### src/rtl/ff_ctrl_pkg.sv
// Shared encodings for the flip-flop mode sequencer: command modes and
// controller FSM states.
package ff_ctrl_pkg;

  typedef enum logic [1:0] {
    MODE_SR = 2'b00,
    MODE_JK = 2'b01,
    MODE_D  = 2'b10,
    MODE_T  = 2'b11
  } mode_t;

  typedef enum logic [1:0] {
    ST_IDLE  = 2'b00,
    ST_APPLY = 2'b01,
    ST_DONE  = 2'b10
  } state_t;

endpackage

### src/rtl/sr_ff.sv
// Single SR storage element shared by every flip-flop personality.
module sr_ff (
  input  logic clk,
  input  logic rst,
  input  logic s,
  input  logic r,
  output logic q
);

  always_ff @(posedge clk or posedge rst) begin
    if (rst) q <= 1'b0;
    else     q <= s | (~r & q);
  end

endmodule

### src/rtl/ff_mode_sequencer.sv
// Command-driven controller that drives one SR core as an SR, JK, D or T
// flip-flop for a programmed number of clock edges.
module ff_mode_sequencer
  import ff_ctrl_pkg::*;
#(
  parameter int CNT_W = 4
) (
  input  logic             clk,
  input  logic             rst,
  input  logic             cmd_valid,
  output logic             cmd_ready,
  input  logic [1:0]       cmd_mode,
  input  logic             cmd_a,
  input  logic             cmd_b,
  input  logic [CNT_W-1:0] cmd_count,
  output logic             s,
  output logic             r,
  output logic             q,
  output logic             busy,
  output logic             done,
  output logic             err
);

  state_t           state, state_nx;
  mode_t            mode_q;
  logic             a_q, b_q;
  logic [CNT_W-1:0] remaining;
  logic             hs, illegal;

  assign cmd_ready = (state == ST_IDLE);
  assign busy      = (state != ST_IDLE);
  assign hs        = cmd_valid & cmd_ready;
  assign illegal   = (mode_t'(cmd_mode) == MODE_SR) & cmd_a & cmd_b;

  always_comb begin
    state_nx = state;
    case (state)
      ST_IDLE: begin
        if (hs && !illegal)
          state_nx = (cmd_count == '0) ? ST_DONE : ST_APPLY;
      end
      ST_APPLY: begin
        // Exit on the last edge so remaining never has to wrap through zero.
        if (remaining == CNT_W'(1)) state_nx = ST_DONE;
      end
      ST_DONE:  state_nx = ST_IDLE;
      default:  state_nx = ST_IDLE;
    endcase
  end

  // Excitation: translate the latched personality into S/R drive so S=R=1
  // can never reach the core.
  always_comb begin
    s = 1'b0;
    r = 1'b0;
    if (state == ST_APPLY) begin
      case (mode_q)
        MODE_SR: begin s = a_q;       r = b_q;       end
        MODE_JK: begin s = a_q & ~q;  r = b_q & q;   end
        MODE_D:  begin s = a_q;       r = ~a_q;      end
        MODE_T:  begin s = a_q & ~q;  r = a_q & q;   end
        default: begin s = 1'b0;      r = 1'b0;      end
      endcase
    end
  end

  always_ff @(posedge clk or posedge rst) begin
    if (rst) begin
      state     <= ST_IDLE;
      mode_q    <= MODE_SR;
      a_q       <= 1'b0;
      b_q       <= 1'b0;
      remaining <= '0;
      done      <= 1'b0;
      err       <= 1'b0;
    end else begin
      state <= state_nx;
      done  <= (state_nx == ST_DONE);
      err   <= hs & illegal;
      if (hs && !illegal) begin
        mode_q    <= mode_t'(cmd_mode);
        a_q       <= cmd_a;
        b_q       <= cmd_b;
        remaining <= cmd_count;
      end else if (state == ST_APPLY) begin
        remaining <= remaining - CNT_W'(1);
      end
    end
  end

  sr_ff u_core (
    .clk (clk),
    .rst (rst),
    .s   (s),
    .r   (r),
    .q   (q)
  );

endmodule
### config.mk
export PLATFORM = ihp-sg13g2
export DESIGN_NAME = ff_mode_sequencer
export DESIGN_NICKNAME = d
export VERILOG_FILES = /design/src/rtl/ff_ctrl_pkg.sv /design/src/rtl/sr_ff.sv /design/src/rtl/ff_mode_sequencer.sv
export SDC_FILE = /design/constraint.sdc
export NUM_CORES = 1
export LEC_CHECK = 0
export ABC_AREA = 1
export BUFFER_PORTS_ARGS = -buffer_cell sg13g2_buf_2
export CAP_MARGIN = 30
export CORE_AREA = 20 20 83 86
export DETAILED_ROUTE_END_ITERATION = 8
export DIE_AREA = 0 0 103 106
export PLACE_DENSITY = 0.6
export SYNTH_ARGS = -nofsm -noshare
export SYNTH_HDL_FRONTEND = slang
export SYNTH_SLANG_ARGS = --single-unit
### constraint.sdc
create_clock -name clk -period 0.9 [get_ports clk]
set_input_delay 0.135 -clock clk [delete_from_list [all_inputs] [get_ports clk]]
set_output_delay 0.135 -clock clk [all_outputs]
set_load 0.03 [all_outputs]
---- Word-level counts from Yosys, hierarchy flattened ----
Cells that the tools add are included.
storage, ports and cells
  bits in registers ....................... 13
  input bits .............................. 11
  output and inout bits ................... 7
  word-level logic and storage cells ...... 47
cells by class
  add/subtract/negate cells ............... 1
  equal/unequal tests ..................... 6
  muxes and demuxes ....................... 10
  bitwise gates (word level) .............. 12
  reduce and logical (&&, ||, !) cells .... 10
operators with widths
  kind                 number
  $and 1x1->1          8
  $mux 4               2
  $eq 2x2->1 const B   3
  $logic_not 2->1      3
  $mux 2               3
  $eq 2x1->1 const B   2
  $eq 4x1->1 const B   1
  $logic_not 4->1      1
  $pmux 1 s4           1
  $pmux 2 s2           1
  $reduce_bool 2->1    2
  $reduce_or 2->1      2
  $sub 4x1->4 const B  1
  $not 1->1            3
  $mux 1               2
  $pmux 1 s2           1
  $logic_and 1x1->1    1
  $logic_not 1->1      1
  $or 1x1->1           1

---- Logic depth before layout (Yosys ltp) ----
Gate-level depths: netlist (run 1).
  word-level depth ........................ 8
  depth in mapped cells ................... 7
  mapped depth without buffers ............ 7

---- By module ----
Synthesis (run 1) repeated with hierarchy kept, for this count alone.
unflattened totals
  cells, all modules ...................... 85
  area total of the unflattened synthesis .. 1184.8 µm²
by module, submodules not included
  module             instances  cells an instance  area an instance (µm²)  seq. area each (µm²)
  ff_mode_sequencer  1          79                 1095.9                  538.9
  sr_ff              1          6                  88.9                    49.0

---- Worst setup path after synthesis (run 1) ----
Ideal clock, no wire load.
  path type ............................... register to register
  start ................................... reg, netlist name done
  end ..................................... reg u_core.q
  library setup time ...................... 119 ps
  data arrival time ....................... 793 ps
  required time ........................... 781 ps
  setup slack ............................. -12 ps
  cell stages (with the launch flop) ...... 4
  buffers on the path ..................... 0
  period minus slack after synthesis ...... 912 ps
  path through ............................ dfrbpq_1 -> nand2b_2 -> nor2_1 -> nand2b_1
RTL lines
  what                    RTL line     text
  end signal: assignment  sr_ff.sv:12  else q <= s | (~r & q);
  end: declaration        sr_ff.sv:7   output logic q

==> flow_summary.toml, run 1 <==
[global_route]
antenna_found_initial = 0
grt_max_degree = 9
grtUsageTotal_pct = 3.15
grt_pass1_vias = 637
grt_pass1_wl_mm = 3.64
grt_overflow_total = 0

[timing]
hold_viol = 0
period_minus_slack_ns = 0.904
post-route-period-util_pct = 100
drv_fanout = 0
report.final.slew_viol_count = 0
grt_setup_unrepaired = "yes"
max_freq_mhz = 1110
skew_ns = 0.00280
slew_headroom_pct = 89.6
worstMarginPinSlew_ns = 0.260
fin_hold_ws_ns = 0.144
finalSetupViolations = 1
setup_ws_ns = -0.00446

[detailed_routing]
wirelength_mm = 2.25
ant_nets = 0
wl_per_cell_um = 20.2
vias = 595
wl_metal4_um = 3
drcViolationCount = 0
wl_metal3_mm = 1.04
firstDrtPassIters = 4
via_per_inst = 5.36
drt-metal2-wl_mm = 1.21
drtIter0Drc = 25

[synth]
synth-seq-cells = 12
postSynthCellCount = 81
syn_nets = 92
avgSynthCellArea_um2 = 14.3
seq_area_frac_synth_pct = 50.6
synth_cell_types = 16
yosysWarnings = 1
syn_area_mm2 = 0.00116

[setup_path]
worst_ep_required_time_ns = 0.76
critPathTopFamily = "simple AND/OR/NAND/NOR gates"
criticalPathCategory = "reg2out"
critPathMaxFanout = 2
end_kind = "primary output"
cp_cell_sequence = "nand2b_2 -> nor3_2 -> nand2_2 -> inv_2 -> buf_8"
max_stage_delay_ns = 0.20
startpoint_type = "flip-flop"
crit_arrival_ns = 0.77
critPathBufInv = 2
worst_path_max_delay_cell = "dfrbpq_2"

[power_and_ir_drop]
ir_drop_uv = 6430
power_mw = 2.38
p_leak_nw = 148
switching_share_pct = 32.9
p_sw_mw = 0.784
sequentialPowerShare_pct = 49.3
power_frac_comb_pct = 43.2
p_int_mw = 1.60
p_per_area_mw_per_mm2 = 1590
clkPwrFrac_pct = 7.5

[run_status]
run_status = "complete, but fails checks"
violations = "negative setup slack"

[final_layout]
multi_input_area_um2 = 513
insertedDiodeCount = 0
final_core_util_pct = 39.7
fill_cells = 252
layout-drive-gt1-share_pct = 36.9
nets = 124
post_layout_nonfiller_instances = 111
syn2layout_area_growth_pct = 29.1
register_area_um2 = 593

[die]
die_h_um = 106
rows = 16
core_mm2 = 0.00377
nWellTaps = 0
die_area_mm2 = 0.0109
ios = 18
dieWidth_um = 103
initial_utilization_pct = 30.8

[placed_design]
pre_cts_ws_ns = 0.0735
port-buffer-count = 17
dp_cells = 103
gp_congestion = 0.501
dp_hpwl_mm = 1.72

[clocking]
cts_hold_buf = 0
clk_pin_slew_ns = 0.07
cts_buffers = 3
h-tree-depth = 1
cts_tree = "done"
clockRootBuffer = "buf_2"
cts_sinks = 12
cts_buffer_depth = 2
clk_latency_ns = 0.17

[run]
maxCapViolCount = 0

[hold_path]
min_path_type = "in2reg"
-- flip-flops by register name, indices dropped and copies added, names as in the netlist --
signal and flops:
done 1, mode_q 2, u_core.q 1, state 1, a_q 1, remaining 4
err 1, b_q 1
-- path summary, 6_finish.rpt --
kind | startpoint | to | slack [ns] | depth (start not counted)
max | done | r | -0.004 | 5
min | cmd_mode[1] | mode_q[1] | 0.14 | 3
max reg2reg | done | done | 0.02 | 6
min reg2reg | b_q | b_q | 0.32 | 2
max in group asynchronous | rst | err | 0.51 | 3
min in group asynchronous | rst | b_q | 0.27 | 2
-- cell usage after synthesis --
| cell | n | area, um^2 |
|---|---|---|
| o21ai_1 | 7 | 63.5 |
| buf_8 | 1 | 23.6 |
| inv_2 | 1 | 7.26 |
| nor2b_1 | 2 | 18.1 |
| nor3_2 | 1 | 16.3 |
| nand2_2 | 1 | 10.9 |
| nor4_1 | 1 | 10.9 |
| nor3_1 | 1 | 9.07 |
| a21oi_1 | 1 | 9.07 |
| nand2b_1 | 4 | 36.3 |
| nand2_1 | 16 | 116 |
| nor2_1 | 9 | 65.3 |
| dfrbpq_1 | 12 | 588 |
| inv_1 | 10 | 54.4 |
| nand3_1 | 13 | 118 |
| nand2b_2 | 1 | 14.5 |
-- worst register-to-register path, stage delays in order (launching register included) --
cell	delay [ns]
dfrbpq_2	0.20
buf_1	0.09
nor3_2	0.14
nand2_2	0.08
buf_4	0.10
nand2b_1	0.09
o21ai_1	0.05
-- cell families after synthesis --
kind of cell           Yosys count  share of synthesized area (%)
AND/OR/NAND/NOR                 49                           35.8
flip-flops                      12                           50.6
buffers and inverters           12                           7.34
AO/OA/AOI/OAI                    8                           6.25
-- metal layers --
metal	track usage (%)	part of all wire, %
Metal2	7.40	54
Metal3	5.46	46
Metal4	0	0.13
Metal5	0	0
-- through the flow --
step | cell area, um^2 | setup TNS (ns)
after global placement | 1360 | 0
after floorplan | 1160 | 0
final | 1500 | -0.00446
after global routing | 1500 | -0.261
after CTS | 1480 | 0
after detailed placement | 1360 | 0
-- layout make-up --
cell class                      instances  share of cell area [%]
Timing Repair Buffer                   28                    20.0
Sequential cell                        12                    39.6
Inverter                               11                    4.36
Clock buffer                            3                    1.82
Multi-Input combinational cell         57                    34.3
-- cell usage in the layout (no fill, tap or decap) --
cell type   n
nand2b_1    4
nor2_1      8
nor2_2      1
o21ai_1     7
a21oi_1     1
dfrbpq_2    3
nand3_1    13
nand2_2     5
inv_2       3
nand2b_2    1
buf_8       3
nand2_1    12
nor2b_1     2
buf_1       5
buf_2      21
nor3_2      2
buf_4       2
nor4_1      1
inv_1       8
dfrbpq_1    9
-- power groups by stage --
stage	clock, mW	sequential, mW	combinational (mW)
4_1_cts	0.188	1.17	0.999
3_3_place_gp	0	1.17	0.816
2_1_floorplan	0	1.18	0.580
6_report	0.179	1.17	1.03
5_1_grt	0.214	1.19	1.14
3_5_place_dp	0	1.17	0.823
-- timing repair --
| item | 4_1_cts | 5_1_grt |
|---|---|---|
| setup endpoints to repair | 1 | 12 |
| setup buffers | 6 | 0 |
| pin swaps | 4 | 4 |
| resized for setup | 12 | 9 |
| endpoints found under the hold margin | 0 | 0 |
| gates cloned | 0 | 0 |
(Power assumes the default switching activity.)
==> run 2, diff against run 1 <==
--- a/config.mk
+++ b/config.mk
@@ -12,6 +12,7 @@
 export DETAILED_ROUTE_END_ITERATION = 8
 export DIE_AREA = 0 0 103 106
 export PLACE_DENSITY = 0.6
+export RECOVER_POWER = 100
 export SYNTH_ARGS = -nofsm -noshare
 export SYNTH_HDL_FRONTEND = slang
 export SYNTH_SLANG_ARGS = --single-unit
==> run 2 against run 1 <==
The run still ends with negative setup slack unresolved. Critical path depth unchanged. Cell count did not move. Cell area down 1.7%. First-iteration DRC count grew 12%. Core utilization fell by 0.67 points. Clock power about the same. Via count rose by 0.67%.
==> flow_summary.toml, run 2 (same netlist as run 1, synthesis figures left out) <==
[detailed_routing]
vias = 599
drtIter0Drc = 28
via_per_inst = 5.40
drcViolationCount = 0
ant_nets = 0
firstDrtPassIters = 4
wirelength_mm = 2.22
wl_per_cell_um = 20.0

[timing]
max_freq_mhz = 1110
worstMarginPinSlew_ns = 0.258
grt_setup_unrepaired = "yes"
period_minus_slack_ns = 0.903
report.final.slew_viol_count = 0
hold_viol = 0
finalSetupViolations = 2
setup_ws_ns = -0.00323
slew_headroom_pct = 89.7
drv_fanout = 0
post-route-period-util_pct = 100
skew_ns = 0.00152

[setup_path]
end_kind = "primary output"
reg2regPathDepth = 6
startpoint_type = "flip-flop"
r2r_start = "done"
crit_arrival_ns = 0.77
criticalPathCategory = "reg2out"
critPathMaxFanout = 2
cp-endpoint = "r"
cp-startpoint = "done"
critical_path.reg2reg.endpoint = "done"
worst_ep_required_time_ns = 0.76
r2r_slack_ns = -0.003

[final_layout]
design_area_mm2 = 0.00147
syn2layout_area_growth_pct = 26.9
largest_reg_flops = 4
final_cell_mix = "buf_2 (18), nand2_1 (13), nand3_1 (13), dfrbpq_1 (9), buf_1 (9)"
final_core_util_pct = 39.0
insertedDiodeCount = 0
final_common_cell = "buf_2"
layout-drive-gt1-share_pct = 32.4
regMostFlops = "remaining"
top_regs = "remaining: 4 flops, mode_q: 2 flops"
nets = 124

[clocking]
cts_sinks = 12
cts_buffers = 3
clk_pin_slew_ns = 0.07
cts_tree = "done"
cts_buffer_depth = 2
h-tree-depth = 1
clockRootBuffer = "buf_2"
clk_latency_ns = 0.17

[global_route]
antenna_found_initial = 0
grt_pass1_wl_mm = 3.64
grt_pass1_vias = 637
grtUsageTotal_pct = 3.15
grt_max_degree = 9
grt_overflow_total = 0

[die]
core_mm2 = 0.00377
die_area_mm2 = 0.0109
nWellTaps = 0
dieWidth_um = 103
initial_utilization_pct = 30.8
ios = 18
rows = 16
die_h_um = 106

[placed_design]
pre_cts_ws_ns = 0.0735
placed_area_mm2 = 0.00136
dp_hpwl_mm = 1.72
port-buffer-count = 17
gp_congestion = 0.501

[run_status]
violations = "negative setup slack"
run_status = "complete, but fails checks"

[hold_path]
min_path_type = "in2reg"

[power_and_ir_drop]
ir_drop_uv = 6420
power_mw = 2.36
p_leak_nw = 149
p_per_area_mw_per_mm2 = 1600

[run]
maxCapViolCount = 0
==> run 2: critical path, stage by stage (launching register included) <==
cell and delay (ns):
dfrbpq_2 0.20, nand2b_2 0.11, nor3_2 0.10, nand2_2 0.07, inv_2 0.04, buf_8 0.07
==> run 2: power breakdown <==
part           total (mW)  switching, mW  internal, mW
clock network       0.176          0.109        0.0669
registers            1.17          0.122          1.05
logic                1.01          0.546         0.468
==> run 2: per-stage QoR <==
stage                TNS, ns  instances  hold WS [ns]
finish              -0.00452        111         0.146
detailed placement         0        103         0.295
CTS                        0        112         0.133
global placement           0        103         0.292
global route          -0.445        111         0.129
floorplan                  0         81         0.245
==> run 2: metal layers <==
layer	vias to the layer above	routed length (um)	GRT usage, %	part of all wire, %
Metal4	0	31	0	1.4
Metal5	-	0	0	0
Metal2	259	1160	7.40	52
Metal3	11	1030	5.46	46
Metal1	329	-	-	-
==> run 2: how the worst min path moves through the flow <==
stage,startpoint,to,slack (ns),cells past startpoint
floorplan,cmd_mode[1],mode_q[1],0.24,2
global placement,a_q,a_q,0.29,2
detailed placement,a_q,a_q,0.30,2
CTS,cmd_mode[1],mode_q[1],0.13,3
global route,cmd_mode[1],mode_q[1],0.13,3
finish,cmd_mode[0],mode_q[0],0.15,3
==> run 2: cell type report <==
class	count	area, um^2
Fill cell	256	2300
Clock buffer	3	27.2
Timing Repair Buffer	28	278
Sequential cell	12	593
Multi-Input combinational cell	57	510
Inverter	11	65.3
==> run 2: what timing repair did <==
| action | 4_1_cts | 5_1_grt |
|---|---|---|
| setup buffers | 6 | 0 |
| endpoints found under the setup margin | 1 | 12 |
| hold buffers | 0 | 0 |
| pin swaps | 4 | 4 |
| gates resized for setup | 12 | 9 |
==> run 3, diff against run 2 <==
--- a/config.mk
+++ b/config.mk
@@ -13,6 +13,8 @@
 export DIE_AREA = 0 0 103 106
 export PLACE_DENSITY = 0.6
 export RECOVER_POWER = 100
+export SETUP_SLACK_MARGIN = 0.4
 export SYNTH_ARGS = -nofsm -noshare
 export SYNTH_HDL_FRONTEND = slang
 export SYNTH_SLANG_ARGS = --single-unit
+export TNS_END_PERCENT = 50
==> constraint.sdc (replaced) <==
create_clock -name clk -period 1.1 [get_ports clk]
set_input_delay 0.165 -clock clk [delete_from_list [all_inputs] [get_ports clk]]
set_output_delay 0.165 -clock clk [all_outputs]
set_load 0.03 [all_outputs]
==> run 3 against run 2 <==
Via count rose by 2.0%. Clock power decreased by 17%. Largest cell class unchanged. Routed wire length grew 6.8%. Sequential power fell by 18%. Sequential share of layout area decreased by 0.42 points. Non-clock buffer count increased by 3. Sequential cell count stayed put. Register-to-register slack gained 0.18 ns. The flow now finishes without violations. Critical endpoint unchanged. Cell area increased by 1.4%.
==> flow_summary.toml, run 3 (same netlist as run 1, synthesis figures left out) <==
[run_status]
run_status = "finished clean"

[final_layout]
fill_cells = 248
layout-drive-gt1-share_pct = 27.2
multi_input_area_um2 = 501
nets = 127
final_common_cell = "buf_1"
register_area_um2 = 595
final_core_util_pct = 39.6
top_regs = "remaining: 4 flops, mode_q: 2 flops"
final_cell_mix = "buf_1 (16), nand2_1 (14), buf_2 (14), nand3_1 (13)"
largest_reg_flops = 4
insertedDiodeCount = 0
regMostFlops = "remaining"
syn2layout_area_growth_pct = 28.6

[timing]
post-route-period-util_pct = 87.4
setup_tns_ns = 0
skew_ns = 0.00277
report.final.slew_viol_count = 0
drv_fanout = 0
grt_setup_unrepaired = "yes"
slew_headroom_pct = 90.6
hold_viol = 0
finalSetupViolations = 0
max_freq_mhz = 1040
worstMarginPinSlew_ns = 0.235
period_minus_slack_ns = 0.961

[power_and_ir_drop]
power_mw = 1.99
p_leak_nw = 149
p_per_area_mw_per_mm2 = 1330
ir_drop_uv = 5820

[setup_path]
crit_arrival_ns = 0.80
critPathMaxFanout = 2
critical_path.reg2reg.endpoint = "u_core.q"
r2r_start = "done"
startpoint_type = "flip-flop"
end_kind = "primary output"
reg2regPathDepth = 8
r2r_slack_ns = 0.18
criticalPathCategory = "reg2out"
worst_ep_required_time_ns = 0.94

[clocking]
clockRootBuffer = "buf_2"
cts_tree = "done"
cts_sinks = 12
clk_latency_ns = 0.17
cts_buffer_depth = 2
clk_pin_slew_ns = 0.07
cts_hold_buf = 0
h-tree-depth = 1
cts_buffers = 3

[hold_path]
hold_depth = 3
hold_end = "mode_q[1]"
min_path_type = "in2reg"
hp-start = "cmd_mode[1]"

[placed_design]
gp_congestion = 0.500
port-buffer-count = 17
dp_hpwl_mm = 1.74

[global_route]
grt_pass1_vias = 623
antenna_found_initial = 0
grt_pass1_wl_mm = 3.82
grt_overflow_total = 0
grt_max_degree = 9
grtUsageTotal_pct = 3.23

[detailed_routing]
via_per_inst = 5.36
drcViolationCount = 0
drtIter0Drc = 31
wl_per_cell_um = 20.8
vias = 611
wirelength_mm = 2.38
firstDrtPassIters = 4
ant_nets = 0

[die]
nWellTaps = 0
rows = 16
die_area_mm2 = 0.0109
ios = 18
core_mm2 = 0.00377
dieWidth_um = 103
initial_utilization_pct = 30.8
die_h_um = 106

[run]
maxCapViolCount = 0
[run 3: changes by cell type in the layout (fill, tap and decap cells not counted), sizes merged]
cell / delta
buf: +3
[run 3: cell type report]
cell class | count | area share [%]
Clock buffer | 3 | 1.82
Inverter | 11 | 4.62
Sequential cell | 12 | 39.9
Multi-Input combinational cell | 57 | 33.5
Timing Repair Buffer | 31 | 20.2
[run 3: metal layers]
metal | vias to the layer above | wire length, um | track usage (%)
Metal1 | 336 | - | -
Metal2 | 266 | 1390 | 9.38
Metal3 | 9 | 947 | 4.31
Metal4 | 0 | 34 | 0
Metal5 | - | 0 | 0
[run 3: repair_timing]
| item | 4_1_cts | 5_1_grt |
|---|---|---|
| gates cloned | 0 | 0 |
| resized for setup | 10 | 8 |
| pin swaps | 5 | 4 |
| setup buffers | 10 | 2 |
| endpoints found under the setup margin | 16 | 18 |
[run 3: critical path: stages, from the launching register on]
cell and delay, ns:
dfrbpq_2 0.20, nand2b_1 0.11, nor3_2 0.08, nand2_1 0.12, inv_4 0.04, buf_8 0.08
[run 3: worst max-delay path by stage]
stage	startpoint	end	slack, ns	cells after the start
final	done	r	0.14	5
after global routing	done	r	0.08	5
after CTS	done	r	0.14	5
after detailed placement	cmd_a	a_q	0.10	8
after global placement	cmd_a	b_q	0.1	8
after floorplan	done	remaining[3]	0.30	5
[run 3: through the flow]
step | area, um^2 | setup slack (ns) | hold WS [ns] | cells
finish | 1490 | 0.139 | 0.171 | 114
global route | 1490 | 0.0776 | 0.169 | 114
CTS | 1500 | 0.144 | 0.170 | 112
detailed placement | 1340 | 0.101 | 0.290 | 99
global placement | 1340 | 0.0976 | 0.290 | 99
floorplan | 1190 | 0.298 | 0.267 | 81
[run 3: power breakdown]
part	switching [mW]	total [mW]	internal, mW
clock	0.0915	0.146	0.0548
combinational	0.478	0.885	0.406
sequential	0.0938	0.958	0.864
